$ cat src/rtl/cpu_pkg.sv
// Shared CPU definitions used by the EX-stage divider.
package cpu_pkg;

    localparam int WIDTH    = 32;
    localparam int DIV_ITER = 32;

    // HI/LO write-enable encoding consumed by the EX/MEM register
    localparam logic [1:0] HILO_NONE = 2'b00;
    localparam logic [1:0] HILO_BOTH = 2'b11;

    typedef enum logic [1:0] {
        DIV_IDLE,
        DIV_CALC,
        DIV_DONE
    } div_state_t;

endpackage

$ cat src/rtl/div_step.sv
// One radix-2 restoring division step: shift {rem, quo} left, then subtract
// the divisor magnitude when it fits and record the quotient bit.
module div_step #(
    parameter int WIDTH = 32
) (
    input  logic [WIDTH-1:0] rem,
    input  logic [WIDTH-1:0] quo,
    input  logic [WIDTH-1:0] divisor,
    output logic [WIDTH-1:0] rem_next,
    output logic [WIDTH-1:0] quo_next
);

    // One extra bit so the shifted remainder never overflows before the compare
    logic [WIDTH:0] shifted;

    always_comb begin
        shifted = {rem, quo[WIDTH-1]};
        if (shifted >= {1'b0, divisor}) begin
            rem_next = shifted[WIDTH-1:0] - divisor;
            quo_next = {quo[WIDTH-2:0], 1'b1};
        end else begin
            rem_next = shifted[WIDTH-1:0];
            quo_next = {quo[WIDTH-2:0], 1'b0};
        end
    end

endmodule

$ cat src/rtl/div_unit.sv
// Multi-cycle DIV/DIVU unit: one quotient bit per cycle on operand magnitudes,
// signs restored on the final step so HI/LO are registered when ready_o rises.
module div_unit
    import cpu_pkg::*;
#(
    parameter int WIDTH = cpu_pkg::WIDTH
) (
    input  logic             clk,
    input  logic             rst,
    input  logic             start_i,
    input  logic             signed_i,
    input  logic [WIDTH-1:0] dividend_i,
    input  logic [WIDTH-1:0] divisor_i,
    input  logic             cancel_i,
    output logic             busy_o,
    output logic             ready_o,
    output logic [WIDTH-1:0] HI_data_o,
    output logic [WIDTH-1:0] LO_data_o,
    output logic [1:0]       writeHILO_o,
    output logic             divByZero_o
);

    localparam int CNT_W = $clog2(WIDTH);
    localparam logic [CNT_W-1:0] LAST = CNT_W'(WIDTH - 1);

    div_state_t       state, state_next;
    logic [CNT_W-1:0] cnt, cnt_next;
    logic [WIDTH-1:0] rem, rem_next, quo, quo_next, dvsr, dvsr_next;
    logic [WIDTH-1:0] hi_q, hi_next, lo_q, lo_next;
    logic [WIDTH-1:0] step_rem, step_quo, dd_mag, dv_mag;
    logic             q_neg, q_neg_next, r_neg, r_neg_next;
    logic             busy_q, ready_q, dbz_q, dbz_next;
    logic [1:0]       hilo_q;

    div_step #(.WIDTH(WIDTH)) u_step (
        .rem      (rem),
        .quo      (quo),
        .divisor  (dvsr),
        .rem_next (step_rem),
        .quo_next (step_quo)
    );

    assign dd_mag = (signed_i && dividend_i[WIDTH-1]) ? -dividend_i : dividend_i;
    assign dv_mag = (signed_i && divisor_i[WIDTH-1])  ? -divisor_i  : divisor_i;

    always_ff @(posedge clk or negedge rst) begin
        if (!rst) state <= DIV_IDLE;
        else      state <= state_next;
    end

    always_comb begin
        state_next = state;
        cnt_next   = cnt;
        rem_next   = rem;
        quo_next   = quo;
        dvsr_next  = dvsr;
        q_neg_next = q_neg;
        r_neg_next = r_neg;
        hi_next    = hi_q;
        lo_next    = lo_q;
        dbz_next   = 1'b0;
        case (state)
            DIV_IDLE, DIV_DONE: begin
                state_next = DIV_IDLE;
                if (start_i) begin
                    if (divisor_i == '0) begin
                        state_next = DIV_DONE;
                        hi_next    = dividend_i;
                        lo_next    = '1;
                        dbz_next   = 1'b1;
                    end else begin
                        state_next = DIV_CALC;
                        rem_next   = '0;
                        quo_next   = dd_mag;
                        dvsr_next  = dv_mag;
                        cnt_next   = '0;
                        q_neg_next = signed_i & (dividend_i[WIDTH-1] ^ divisor_i[WIDTH-1]);
                        r_neg_next = signed_i & dividend_i[WIDTH-1];
                    end
                end
            end
            DIV_CALC: begin
                rem_next = step_rem;
                quo_next = step_quo;
                cnt_next = cnt + 1'b1;
                if (cnt == LAST) begin
                    state_next = DIV_DONE;
                    lo_next    = q_neg ? -step_quo : step_quo;
                    hi_next    = r_neg ? -step_rem : step_rem;
                end
            end
            default: state_next = DIV_IDLE;
        endcase
        // A flush wins over everything and must leave the old result untouched
        if (cancel_i) begin
            state_next = DIV_IDLE;
            hi_next    = hi_q;
            lo_next    = lo_q;
            dbz_next   = 1'b0;
        end
    end

    always_ff @(posedge clk or negedge rst) begin
        if (!rst) begin
            cnt     <= '0;
            rem     <= '0;
            quo     <= '0;
            dvsr    <= '0;
            q_neg   <= 1'b0;
            r_neg   <= 1'b0;
            hi_q    <= '0;
            lo_q    <= '0;
            dbz_q   <= 1'b0;
            busy_q  <= 1'b0;
            ready_q <= 1'b0;
            hilo_q  <= HILO_NONE;
        end else begin
            cnt     <= cnt_next;
            rem     <= rem_next;
            quo     <= quo_next;
            dvsr    <= dvsr_next;
            q_neg   <= q_neg_next;
            r_neg   <= r_neg_next;
            hi_q    <= hi_next;
            lo_q    <= lo_next;
            dbz_q   <= dbz_next;
            busy_q  <= (state_next == DIV_CALC);
            ready_q <= (state_next == DIV_DONE);
            hilo_q  <= (state_next == DIV_DONE) ? HILO_BOTH : HILO_NONE;
        end
    end

    assign busy_o      = busy_q;
    assign ready_o     = ready_q;
    assign HI_data_o   = hi_q;
    assign LO_data_o   = lo_q;
    assign writeHILO_o = hilo_q;
    assign divByZero_o = dbz_q;

endmodule

$ cat config.mk
export PLATFORM = ihp-sg13g2
export DESIGN_NAME = div_unit
export DESIGN_NICKNAME = d
export VERILOG_FILES = /design/src/rtl/cpu_pkg.sv /design/src/rtl/div_step.sv /design/src/rtl/div_unit.sv
export SDC_FILE = /design/constraint.sdc
export NUM_CORES = 1
export LEC_CHECK = 0
export BUFFER_PORTS_ARGS = -buffer_cell sg13g2_buf_2
export CORE_AREA = 18 18 250 253
export CTS_CLUSTER_SIZE = 7
export DETAILED_ROUTE_END_ITERATION = 10
export DIE_AREA = 0 0 268 271
export PLACE_DENSITY_LB_ADDON = 0.08
export SLEW_MARGIN = 15
export SYNTH_ARGS = -nofsm -noshare
export SYNTH_HDL_FRONTEND = slang
export SYNTH_SLANG_ARGS = --single-unit
$ cat constraint.sdc
create_clock -name clk -period 7.1 [get_ports clk]
set_input_delay 1.065 -clock clk [delete_from_list [all_inputs] [get_ports clk]]
set_output_delay 1.065 -clock clk [all_outputs]
set_load 0.02 [all_outputs]
==> metrics.txt, run 1 <==
Seq cells post-synth 170; peak supply drop 6.032 mV; post-synthesis cell count 1781; largest net degree at the start of global routing 17; max_slew headroom 77.18%; sum of negative setup slack 0 ns; post-route minimum period 4.167 ns; row count 61; CP Data Required Time 7.35 ns; DR pass1 iterations 5; Post-CTS Hold Fix Bufs 0; initial antenna violation count 0; synthesized area 0.02393 mm²; CP Capture Type flip-flop; IO buf count 137; Worst EP arrival 4.42 ns; skew final 0.008774 ns; Die Ht 271 µm; clk buf depth 3; via density per instance 6.238; critical path class in -> reg; Most common cell on crit path buf_1; proportion of layout cells with a drive suffix above 1 10.79%; clk sinks 170; CTS tree built; sequential-to-total area share from yosys stat 34.80%; tap cells 0; nets 1952; post-DP HPWL 41350 µm; Post-CTS Setup Inserts 0; most common flop cell mapped by yosys dfrbpq_1; worst slew pin tran 0.5721 ns; fin crit share 58.70%; vias in the first global route 11960; maximum fanout along the worst path 8; Metal2 WL 25670 µm; max-cap check violation count 0; Slew Limit Fails 0; later-pin clock latency in the skew report 0.38 ns; Yosys cell types 39; Chip Width 268 µm; H-tree Lvls 5; Initial Utilization 44.86%; DR iter-0 viols 580; failing checks max-fanout violations; WL/cell 26.86 µm; area added between synthesis and finish 7.256%; I/O pin cnt 138; Slowest-stage cell, CP o21ai_1; total track usage 9.136%; via count 11800; CP peak stage delay 0.38 ns; GRT overflow 0; ant diodes 0; Placer Congestion 0.5239; average cell area after synthesis 13.44 µm²; clk slew on worst S/H paths 0.02 ns; CP startpoint kind primary input; CORE AREA 0.05335 mm²; Synth Net Count 1850; P per Cell Area 113.8 mW/mm²; CP Cell Sequence buf_2, nor4_2, and4_1, and4_1, nand4_1, or3_1, or3_1, nor4_2, nand2b_1, or4_1, o21ai_1, buf_1, buf_1, buf_1, buf_1, mux2_1, nand2_1, o21ai_1; Num CTS Buffers 49; WL final 50800 µm; Post-route DRC 0; max-fanout violation count 1; hold crit path type reg -> reg; routed wl Metal3 24220 µm; Leak Pwr 1.842 µW; WHS 0.2853 ns; Fmax 0.2400 GHz; yosys warns 1; Final Setup Violations 0; Hold Fails Final Rpt 0; Metal4 WL 833 µm; outcome finished with violations; unrepaired setup endpoints after global routing no; clock root buffer buf_8; Die ar. 0.07263 mm²; first-pass GRT wire length 78740 µm; PostCTS Resize Cnt 0; final antenna-violating net count 0
==> final cells by class <==
cell class / instances / area, µm²
multi-input cells: 1289 / 12990
flip-flops and latches: 170 / 8328
fillers: 3286 / 27680
inverters: 96 / 531.6
clock buffers: 49 / 1504
clock inverters: 10 / 54.43
repair buffers: 277 / 2259
==> final timing paths <==
path | start | end | slack (ns) | depth (start not counted)
setup / recovery | divisor_i[1] | quo[0]$_DFFE_PN0P_ | 2.93 | 18
hold / removal | LO_data_o[1]$_DFFE_PN0P_ | LO_data_o[1]$_DFFE_PN0P_ | 0.29 | 2
setup reg to reg | dvsr[0]$_DFFE_PN0P_ | HI_data_o[31]$_DFFE_PN0P_ | 2.95 | 15
hold reg to reg | LO_data_o[1]$_DFFE_PN0P_ | LO_data_o[1]$_DFFE_PN0P_ | 0.29 | 2
max in group asynchronous | rst | divByZero_o$_DFF_PN0_ | 4.74 | 7
min in group asynchronous | rst | dvsr[11]$_DFFE_PN0P_ | 0.94 | 1
==> where the power goes <==
group	total [µW]	internal (µW)	switching [µW]
Combinational	458	190	268
Sequential	1460	1390	73.4
Clock	1000	673	326
==> kinds of logic after synthesis <==
kind of cell	after synthesis	synth area share, %
AO/OA/AOI/OAI	415	16.99
XOR/XNOR	177	10.74
buffers and inverters	322	10.92
flip-flops	170	34.80
multiplexers	20	1.600
AND/OR/NAND/NOR	677	24.95
==> synth_stat cells (25+ instances only) <==
cell type	number	share of area [%]
buf_2	61	2.3
a21oi_1	127	4.8
nand2b_1	42	1.6
nand3_1	67	2.5
xnor2_1	112	6.8
nand2_1	187	5.7
inv_1	93	2.1
a221oi_1	25	1.5
a21o_1	27	1.4
nor2b_1	34	1.3
nor2_1	143	4.3
xor2_1	65	3.9
o21ai_1	200	7.6
buf_1	136	4.1
nor3_1	46	1.7
a22oi_1	35	1.6
dfrbpq_1	170	35
==> sequential cells by signal (all words and copies together) (netlist names) <==
register / flops
state: 2
rem: 32
dvsr: 32
HI_data_o: 32
quo: 32
q_neg: 1
r_neg: 1
cnt: 5
divByZero_o: 1
LO_data_o: 32
==> routing by layer <==
layer   GRT usage (%)  part of all wire, %  vias up
Metal1              -                    -     6251
Metal2          21.31                   51     5393
Metal3          15.79                   48      150
Metal4              0                  1.6        2
Metal5              0                 0.13        -
==> critical path: cells and delay by family <==
family	cells	cell delay (ns)
buffers and inverters	5	0.85
AOI/OAI and AO/OA	2	0.42
muxes	1	0.19
and+or+nand+nor	10	1.88
==> through the flow <==
stage	utilization [%]	total power, µW	worst slack [ns]	cell area (µm²)	instances
5_1_grt	48.11	3044	2.471	25670	1891
2_1_floorplan	-	1828	3.465	23930	1781
6_report	48.11	2920	2.933	25670	1891
4_1_cts	48.11	2934	2.849	25670	1891
3_5_place_dp	45.19	1931	2.446	24110	1832
3_3_place_gp	45.19	1925	2.555	24110	1832
==> cell usage in the layout, fill, tap and decap left out, drive strengths merged <==
master,netlist,routed
mux4,1,1
a22oi,35,35
nand2b,45,45
buf,226,326
nor2,144,144
nor3,46,46
o21ai,200,200
and4,10,10
nand4,20,20
and3,15,15
dfrbpq,170,170
or3,13,13
a21o,27,27
nor4,27,27
nor2b,36,36
nand3b,12,12
a221oi,25,25
or2,23,23
xnor2,112,112
and2,24,24
mux2,19,19
inv,96,106
nand3,67,67
xor2,65,65
or4,7,7
a21oi,128,128
nand2,188,188
No activity file was read; power rests on OpenSTA's default activity.
==> run 2: changes to the inputs <==
- clock period: 7.1 -> 3.95 ns (I/O delays scaled with it)
==> run 2 against run 1 <==
  * The run still ends with max-fanout violations unresolved
  * First-iteration DRC count increased by 12%
  * Clock power increased by 82%
  * Count of clock-buffer cells in the layout unchanged
  * Clock skew increased by 0.018 ns
  * Hold slack got worse by 0.0047 ns
  * Wire length increased by 2.3%
  * Sequential power increased by 80%
  * Setup slack got worse by 2.3 ns
  * Via count increased by 1.4%
  * Critical endpoint is now HI_data_o[31]$_DFFE_PN0P_
  * Largest power group unchanged
==> metrics.txt, run 2 (synthesis results as in run 1) <==
Hold Fails Final Rpt 0 (unchanged); DR iter-0 viols 652 (+12%); sum of negative setup slack 0 ns (unchanged); Metal2 WL 26500 µm (+3.2%); # placed instances 1861 (+1.6%); largest net degree at the start of global routing 17 (unchanged); post-DP HPWL 42160 µm (+2.0%); fin crit share 84.34%; WHS 0.2806 ns (-0.004730 ns); Worst EP arrival 3.60 ns (-0.82 ns); Total Power 5279 µW (+81%); CTS tree built; total track usage 9.327% (+0.19 points); Die ar. 0.07263 mm² (unchanged); IO buf count 137 (unchanged); area added between synthesis and finish 8.204%; PostCTS Resize Cnt 0 (unchanged); clock root buffer buf_8; max-cap check violation count 0 (unchanged); clk slew on worst S/H paths 0.03 ns (about the same); critical path class reg -> reg; CP startpoint kind flip-flop; Post-CTS Hold Fix Bufs 0 (unchanged); hold crit path type reg -> reg; Slowest-stage cell, CP nor4_1; WL final 51980 µm (+2.3%); unrepaired setup endpoints after global routing no; Initial Utilization 44.86% (unchanged); Fmax 0.3002 GHz; CP peak stage delay 0.30 ns (-0.08 ns); most frequent cells in the layout 200 x o21ai_1, 187 x nand2_1, 170 x dfrbpq_1, 160 x buf_1, 146 x buf_2; Slew Limit Fails 0 (unchanged); skew final 0.02705 ns (+0.01827 ns); Metal4 WL 878 µm (+5.4%); CORE AREA 0.05335 mm² (unchanged); CP Cell Sequence nor2b_1, nor3_1, a221oi_1, nand3_1, or2_1, a21oi_2, buf_1, buf_1, nand2_1, mux2_1, xnor2_1, nor4_1, nand4_1, o21ai_1, xor2_1, o21ai_1; maximum fanout along the worst path 8 (unchanged); I/O pin cnt 138 (unchanged); Final Setup Violations 0 (unchanged); initial antenna violation count 0 (unchanged); CP Data Required Time 4.22 ns (-3.13 ns); row count 61 (unchanged); via density per instance 6.232 (about the same); Num CTS Buffers 49 (unchanged); Post-route DRC 0 (unchanged); failing checks max-fanout violations; Crit path max-delay family simple AND/OR/NAND/NOR gates; nets 1981 (+1.5%); later-pin clock latency in the skew report 0.39 ns (about the same); clk sinks 170 (unchanged); proportion of layout cells with a drive suffix above 1 11.09% (+0.31 points); P per Cell Area 203.9 mW/mm² (+79%); ant diodes 0 (unchanged); CP Capture Type flip-flop; Leak Pwr 1.827 µW (-0.80%); peak supply drop 3.862 mV (-36%); via count 11970 (+1.4%); max-fanout violation count 1 (unchanged); vias in the first global route 12290 (+2.8%); Chip Width 268 µm (unchanged); DR pass1 iterations 5 (unchanged); final antenna-violating net count 0 (unchanged); final cell count without fillers 1920 (+1.5%); post-route minimum period 3.331 ns; outcome finished with violations; commonest non-fill, non-tap cell in the layout o21ai_1; routed wl Metal3 24600 µm (+1.6%); H-tree Lvls 5 (unchanged); worst slew pin tran 0.5723 ns (+0.0001624 ns); GRT overflow 0 (unchanged); WL/cell 27.07 µm (+0.78%); Placer Congestion 0.5204 (-0.67%); Post-CTS Setup Inserts 0 (unchanged); clk buf depth 3 (unchanged); tap cells 0 (unchanged); Die Ht 271 µm (unchanged); Buf/Inv on CP 2 (-3); first-pass GRT wire length 81050 µm (+2.9%); max_slew headroom 77.18% (about the same)
[run 2: cell count changes in the layout (fill, tap and decap cells not counted)]
cell   previous run  this run
buf_1           140       160
buf_2           137       146
[run 2: worst paths after layout]
path / from / to / slack, ns / depth (start not counted)
setup / recovery: rem[9]$_DFFE_PN0P_ / HI_data_o[31]$_DFFE_PN0P_ / 0.62 / 16
hold / removal: dvsr[25]$_DFFE_PN0P_ / dvsr[25]$_DFFE_PN0P_ / 0.28 / 2
setup reg to reg: rem[9]$_DFFE_PN0P_ / HI_data_o[31]$_DFFE_PN0P_ / 0.62 / 16
hold reg to reg: dvsr[25]$_DFFE_PN0P_ / dvsr[25]$_DFFE_PN0P_ / 0.28 / 2
max in group asynchronous: rst / rem[23]$_DFFE_PN0P_ / 2.49 / 6
min in group asynchronous: rst / dvsr[11]$_DFFE_PN0P_ / 0.46 / 1
[run 2: per-layer routing]
metal / track usage, % / share of wire [%] / vias to the layer above
Metal2: 22.10 / 51 / 5465
Metal4: 0 / 1.7 / 0
Metal3: 15.86 / 47 / 187
Metal5: 0 / 0 / -
Metal1: - / - / 6314
[run 2: final cells by class]
| type | instances | area [µm²] |
|---|---|---|
| Inverter | 96 | 531.6 |
| Sequential cell | 170 | 8328 |
| Clock buffer | 49 | 1504 |
| Multi-Input combinational cell | 1289 | 12990 |
| Clock inverter | 10 | 54.43 |
| Timing Repair Buffer | 306 | 2486 |
| Fill cell | 3291 | 27450 |
[run 2: power by group]
group          total (µW)  internal [µW]  switching (µW)
Sequential           2630           2500             129
Combinational         836            349             487
Clock                1820           1210             606
[run 2: worst reg2reg max path: cells and delay by family (launching register included)]
kind                   cells  stage delay, ns
multiplexers               1            0.13
AO/OA/AOI/OAI              4            0.72
AND/OR/NAND/NOR            7            1.44
XOR/XNOR                   2            0.31
buffers and inverters      2            0.39
flip-flops                 1            0.24
[run 2: metrics by stage]
stage / worst slack, ns / area (µm²) / utilization, %
3_3_place_gp: 0.4264 / 24330 / 45.62
3_5_place_dp: 0.3463 / 24330 / 45.62
5_1_grt: 0.1856 / 25890 / 48.54
4_1_cts: 0.5613 / 25890 / 48.54
6_report: 0.6185 / 25890 / 48.54
2_1_floorplan: 0.7874 / 23930 / -
==> run 3: changes to the inputs <==
- ABC_AREA: unset -> 1
- CORE_AREA: 18 18 250 253 -> 18 18 232 235
- DIE_AREA: 0 0 268 271 -> 0 0 250 253
- clock period: 3.95 -> 2.9 ns (I/O delays scaled with it)
==> run 3 against run 2 <==
  * The flow finishes with violations (max-fanout violations, negative setup slack)
  * Critical endpoint is now LO_data_o[3]$_DFFE_PN0P_
  * Sequential power rose by 49%
  * Count of clock-buffer cells in the layout increased by 1
  * Critical path type unchanged
  * Highest routed layer is now Metal5
  * Synthesized cell count is 11% lower
  * Largest power group is now combinational logic
  * Total power increased by 130%
  * Clock skew fell by 0.017 ns
  * Final cell count up 33%
  * Non-clock buffer count is 670 higher
  * Setup slack got worse by 2.3 ns
==> metrics.txt, run 3 <==
outcome finished with violations; failing checks max-fanout violations, negative setup slack; max_slew headroom 79.03% (+1.9 points); clk sinks 170 (unchanged); peak supply drop 12.81 mV (+230%); average cell area after synthesis 12.87 µm² (-4.2%); most frequent cells in the layout 745 x buf_1, 193 x nor2_1, 188 x inv_1, 178 x buf_2, 176 x o21ai_1; largest net degree at the start of global routing 17 (unchanged); ant diodes 0 (unchanged); Metal2 WL 32300 µm (+22%); most frequent cells after synthesis 238 x nor2_1, 231 x nand2_1, 197 x inv_1; fraction of the mapped netlist area in simple logic gates 27.62% (+2.7 points); worst slew pin tran 0.5257 ns (-0.04659 ns); Num CTS Buffers 49 (unchanged); WL/cell 24.06 µm (-11%); Sw Ratio 33.94% (+11 points); P per Cell Area 391.3 mW/mm² (+92%); synthesized area 0.02036 mm² (-15%); top cells by area in the synthesized netlist dfrbpq_1 41%, nor2_1 8.5%, nand2_1 8.2%, o21ai_1 7.8%, inv_1 5.3%; first-pass GRT wire length 93160 µm (+15%); post-synthesis cell count 1582 (-11%); Fmax 0.2163 GHz (-28%); CTS tree built; largest family of logic cells by synthesized area simple AND/OR/NAND/NOR gates; multiplexer share of the synthesized area 0.4455% (-1.2 points); post-route minimum period 4.623 ns (+1.292 ns); Slowest-stage cell, CP dfrbpq_1; Leak Pwr 1.181 µW (-35%); most common flop cell mapped by yosys dfrbpq_1; fin crit share 159.4% (+75 points); via count 14190 (+19%); Die Ht 253 µm (-6.6%); clock root buffer buf_8; Slew Limit Fails 0 (unchanged); DR pass1 iterations 5 (unchanged); Area after DPL 0.02611 mm² (+7.3%); Clock power frac 20.8% (-14 points); CP peak stage delay 0.18 ns (-0.12 ns); CP Capture Type flip-flop; GRT overflow 0 (unchanged); critical path class reg -> reg; sum of negative setup slack -136.98 ns (-136.98 ns); post-synthesis compound-gate area fraction 17.85% (+0.86 points); WL final 61260 µm (+18%); proportion of layout cells with a drive suffix above 1 19.36% (+8.3 points); post-synth top area cell dfrbpq_1; Die ar. 0.06325 mm² (-13%); Comb pwr share 46.3% (+30 points); area of the multi-input gates 0.01108 mm² (-15%); later-pin clock latency in the skew report 0.38 ns (about the same); max-cap check violation count 0 (unchanged); H-tree Lvls 5 (unchanged); hold crit path type in -> reg; Most common cell on crit path nand2_2; yosys warns 1 (unchanged); CORE AREA 0.04602 mm² (-14%); worst setup margin -1.723 ns (-2.342 ns); vias in the first global route 13930 (+13%); Post-route DRC 0 (unchanged); IO buf count 137 (unchanged); commonest non-fill, non-tap cell in the layout buf_1; Final Setup Violations 170 (+170); Yosys cell types 31 (-21%); Worst EP arrival 4.88 ns (+1.28 ns); Post-CTS Hold Fix Bufs 0 (unchanged); unrepaired setup endpoints after global routing yes; final cell area excluding filler cells 0.03050 mm² (+18%); Hold Fails Final Rpt 0 (unchanged); post-synthesis xor/xnor area fraction 5.275% (-5.5 points); Synth Net Count 1651 (-11%); post-DP HPWL 43190 µm (+2.4%); area added between synthesis and finish 49.76%; Chip Width 250 µm (-6.7%); clk slew on worst S/H paths 0.03 ns (about the same); tap cells 0 (unchanged); Seq. cell area 0.008334 mm² (about the same); top-count cell post-synth nor2_1; row count 57 (-6.6%); Seq cells post-synth 170 (unchanged); Internal 7882 µW (+94%); CP startpoint kind flip-flop; Filler Cells Inserted 2394 (-27%); Placer Congestion 0.5269 (+1.2%); sequential-to-total area share from yosys stat 40.90% (+6.1 points); nets 2606 (+32%); initial antenna violation count 0 (unchanged); final antenna-violating net count 0 (unchanged); DR iter-0 viols 877 (+35%); maximum fanout along the worst path 6 (-2); share of total power in sequential cells 32.8% (-17 points); clk buf depth 3 (unchanged); via density per instance 5.571 (-11%); Initial Utilization 44.25% (-0.61 points); max-fanout violation count 1 (unchanged); total track usage 12.50% (+3.2 points); skew final 0.01037 ns (-0.01668 ns); top cell type's share of synthesized area 40.90% (+6.1 points); Metal4 WL 4879 µm (+460%); CP Data Required Time 3.16 ns (-1.06 ns); I/O pin cnt 138 (unchanged); switching power 4051 µW (+230%); routed wl Metal3 24050 µm (-2.2%)
==> run 3: path summary, 6_finish.rpt <==
kind	slack, ns	cells after the start	start	endpoint
max in group asynchronous	1.73	4	rst	quo[6]$_DFFE_PN0P_
worst max register to register	-1.72	61	dvsr[1]$_DFFE_PN0P_	LO_data_o[3]$_DFFE_PN0P_
worst max-delay path	-1.72	61	dvsr[1]$_DFFE_PN0P_	LO_data_o[3]$_DFFE_PN0P_
worst min register to register	0.28	2	LO_data_o[7]$_DFFE_PN0P_	LO_data_o[7]$_DFFE_PN0P_
worst min-delay path	0.20	2	cancel_i	state[0]$_DFF_PN0_
min in group asynchronous	0.55	2	rst	cnt[4]$_DFFE_PN0P_
==> run 3: per-stage QoR <==
step / utilization (%) / hold slack [ns] / worst slack [ns] / instances / total power, µW
3_5_place_dp: 56.74 / 0.2802 / -1.263 / 2197 / 7984
5_1_grt: 66.27 / 0.1707 / -2.052 / 2546 / 12660
6_report: 66.27 / 0.2023 / -1.723 / 2546 / 11930
2_1_floorplan: - / 0.2744 / -0.9233 / 1582 / 6222
4_1_cts: 64.41 / 0.1766 / -1.163 / 2517 / 11400
3_3_place_gp: 56.72 / 0.2776 / -1.058 / 2196 / 7924
==> run 3: per-layer routing <==
metal	track usage (%)	part of all wire (%)
Metal2	32.11	53
Metal3	17.61	39
Metal4	1.877	8.0
Metal5	0	0.044
==> run 3: power by group through the flow <==
stage	sequential [µW]	clock (µW)	combinational [µW]
after global routing	3950	2610	6100
after detailed placement	3930	0	4050
after global placement	3930	0	4000
after floorplan	3910	0	2310
after CTS	3910	2490	5000
final	3920	2490	5530
==> run 3: area by class of cell <==
class                   instances  share of cell area, %
clock buffers                  50                  4.956
repair buffers                976                  27.44
multi-input cells            1142                  36.32
inverters                     198                  3.784
clock inverters                10                 0.1785
flip-flops and latches        170                  27.32
==> run 3: what timing repair did <==
| action | 4_1_cts | 5_1_grt |
|---|---|---|
| pin swaps | 16 | 67 |
| setup buffers | 282 | 105 |
| endpoints found under the setup margin | 170 | 170 |
| resized for setup | 22 | 109 |
==> run 3: logic make-up after synthesis <==
| kind of cell | count (synthesis) |
|---|---|
| compound gates | 368 |
| mux | 5 |
| buf+inv | 270 |
| flops | 170 |
| simple gates | 695 |
| xor+xnor | 74 |
==> run 3: critical path: cells and delay by family, from the launching register on <==
family | cells | cell delay, ns
AOI/OAI and AO/OA | 3 | 0.27
xor gates and xnor gates | 1 | 0.10
buffers and inverters | 24 | 1.76
and+or+nand+nor | 33 | 2.21
DFF | 1 | 0.18
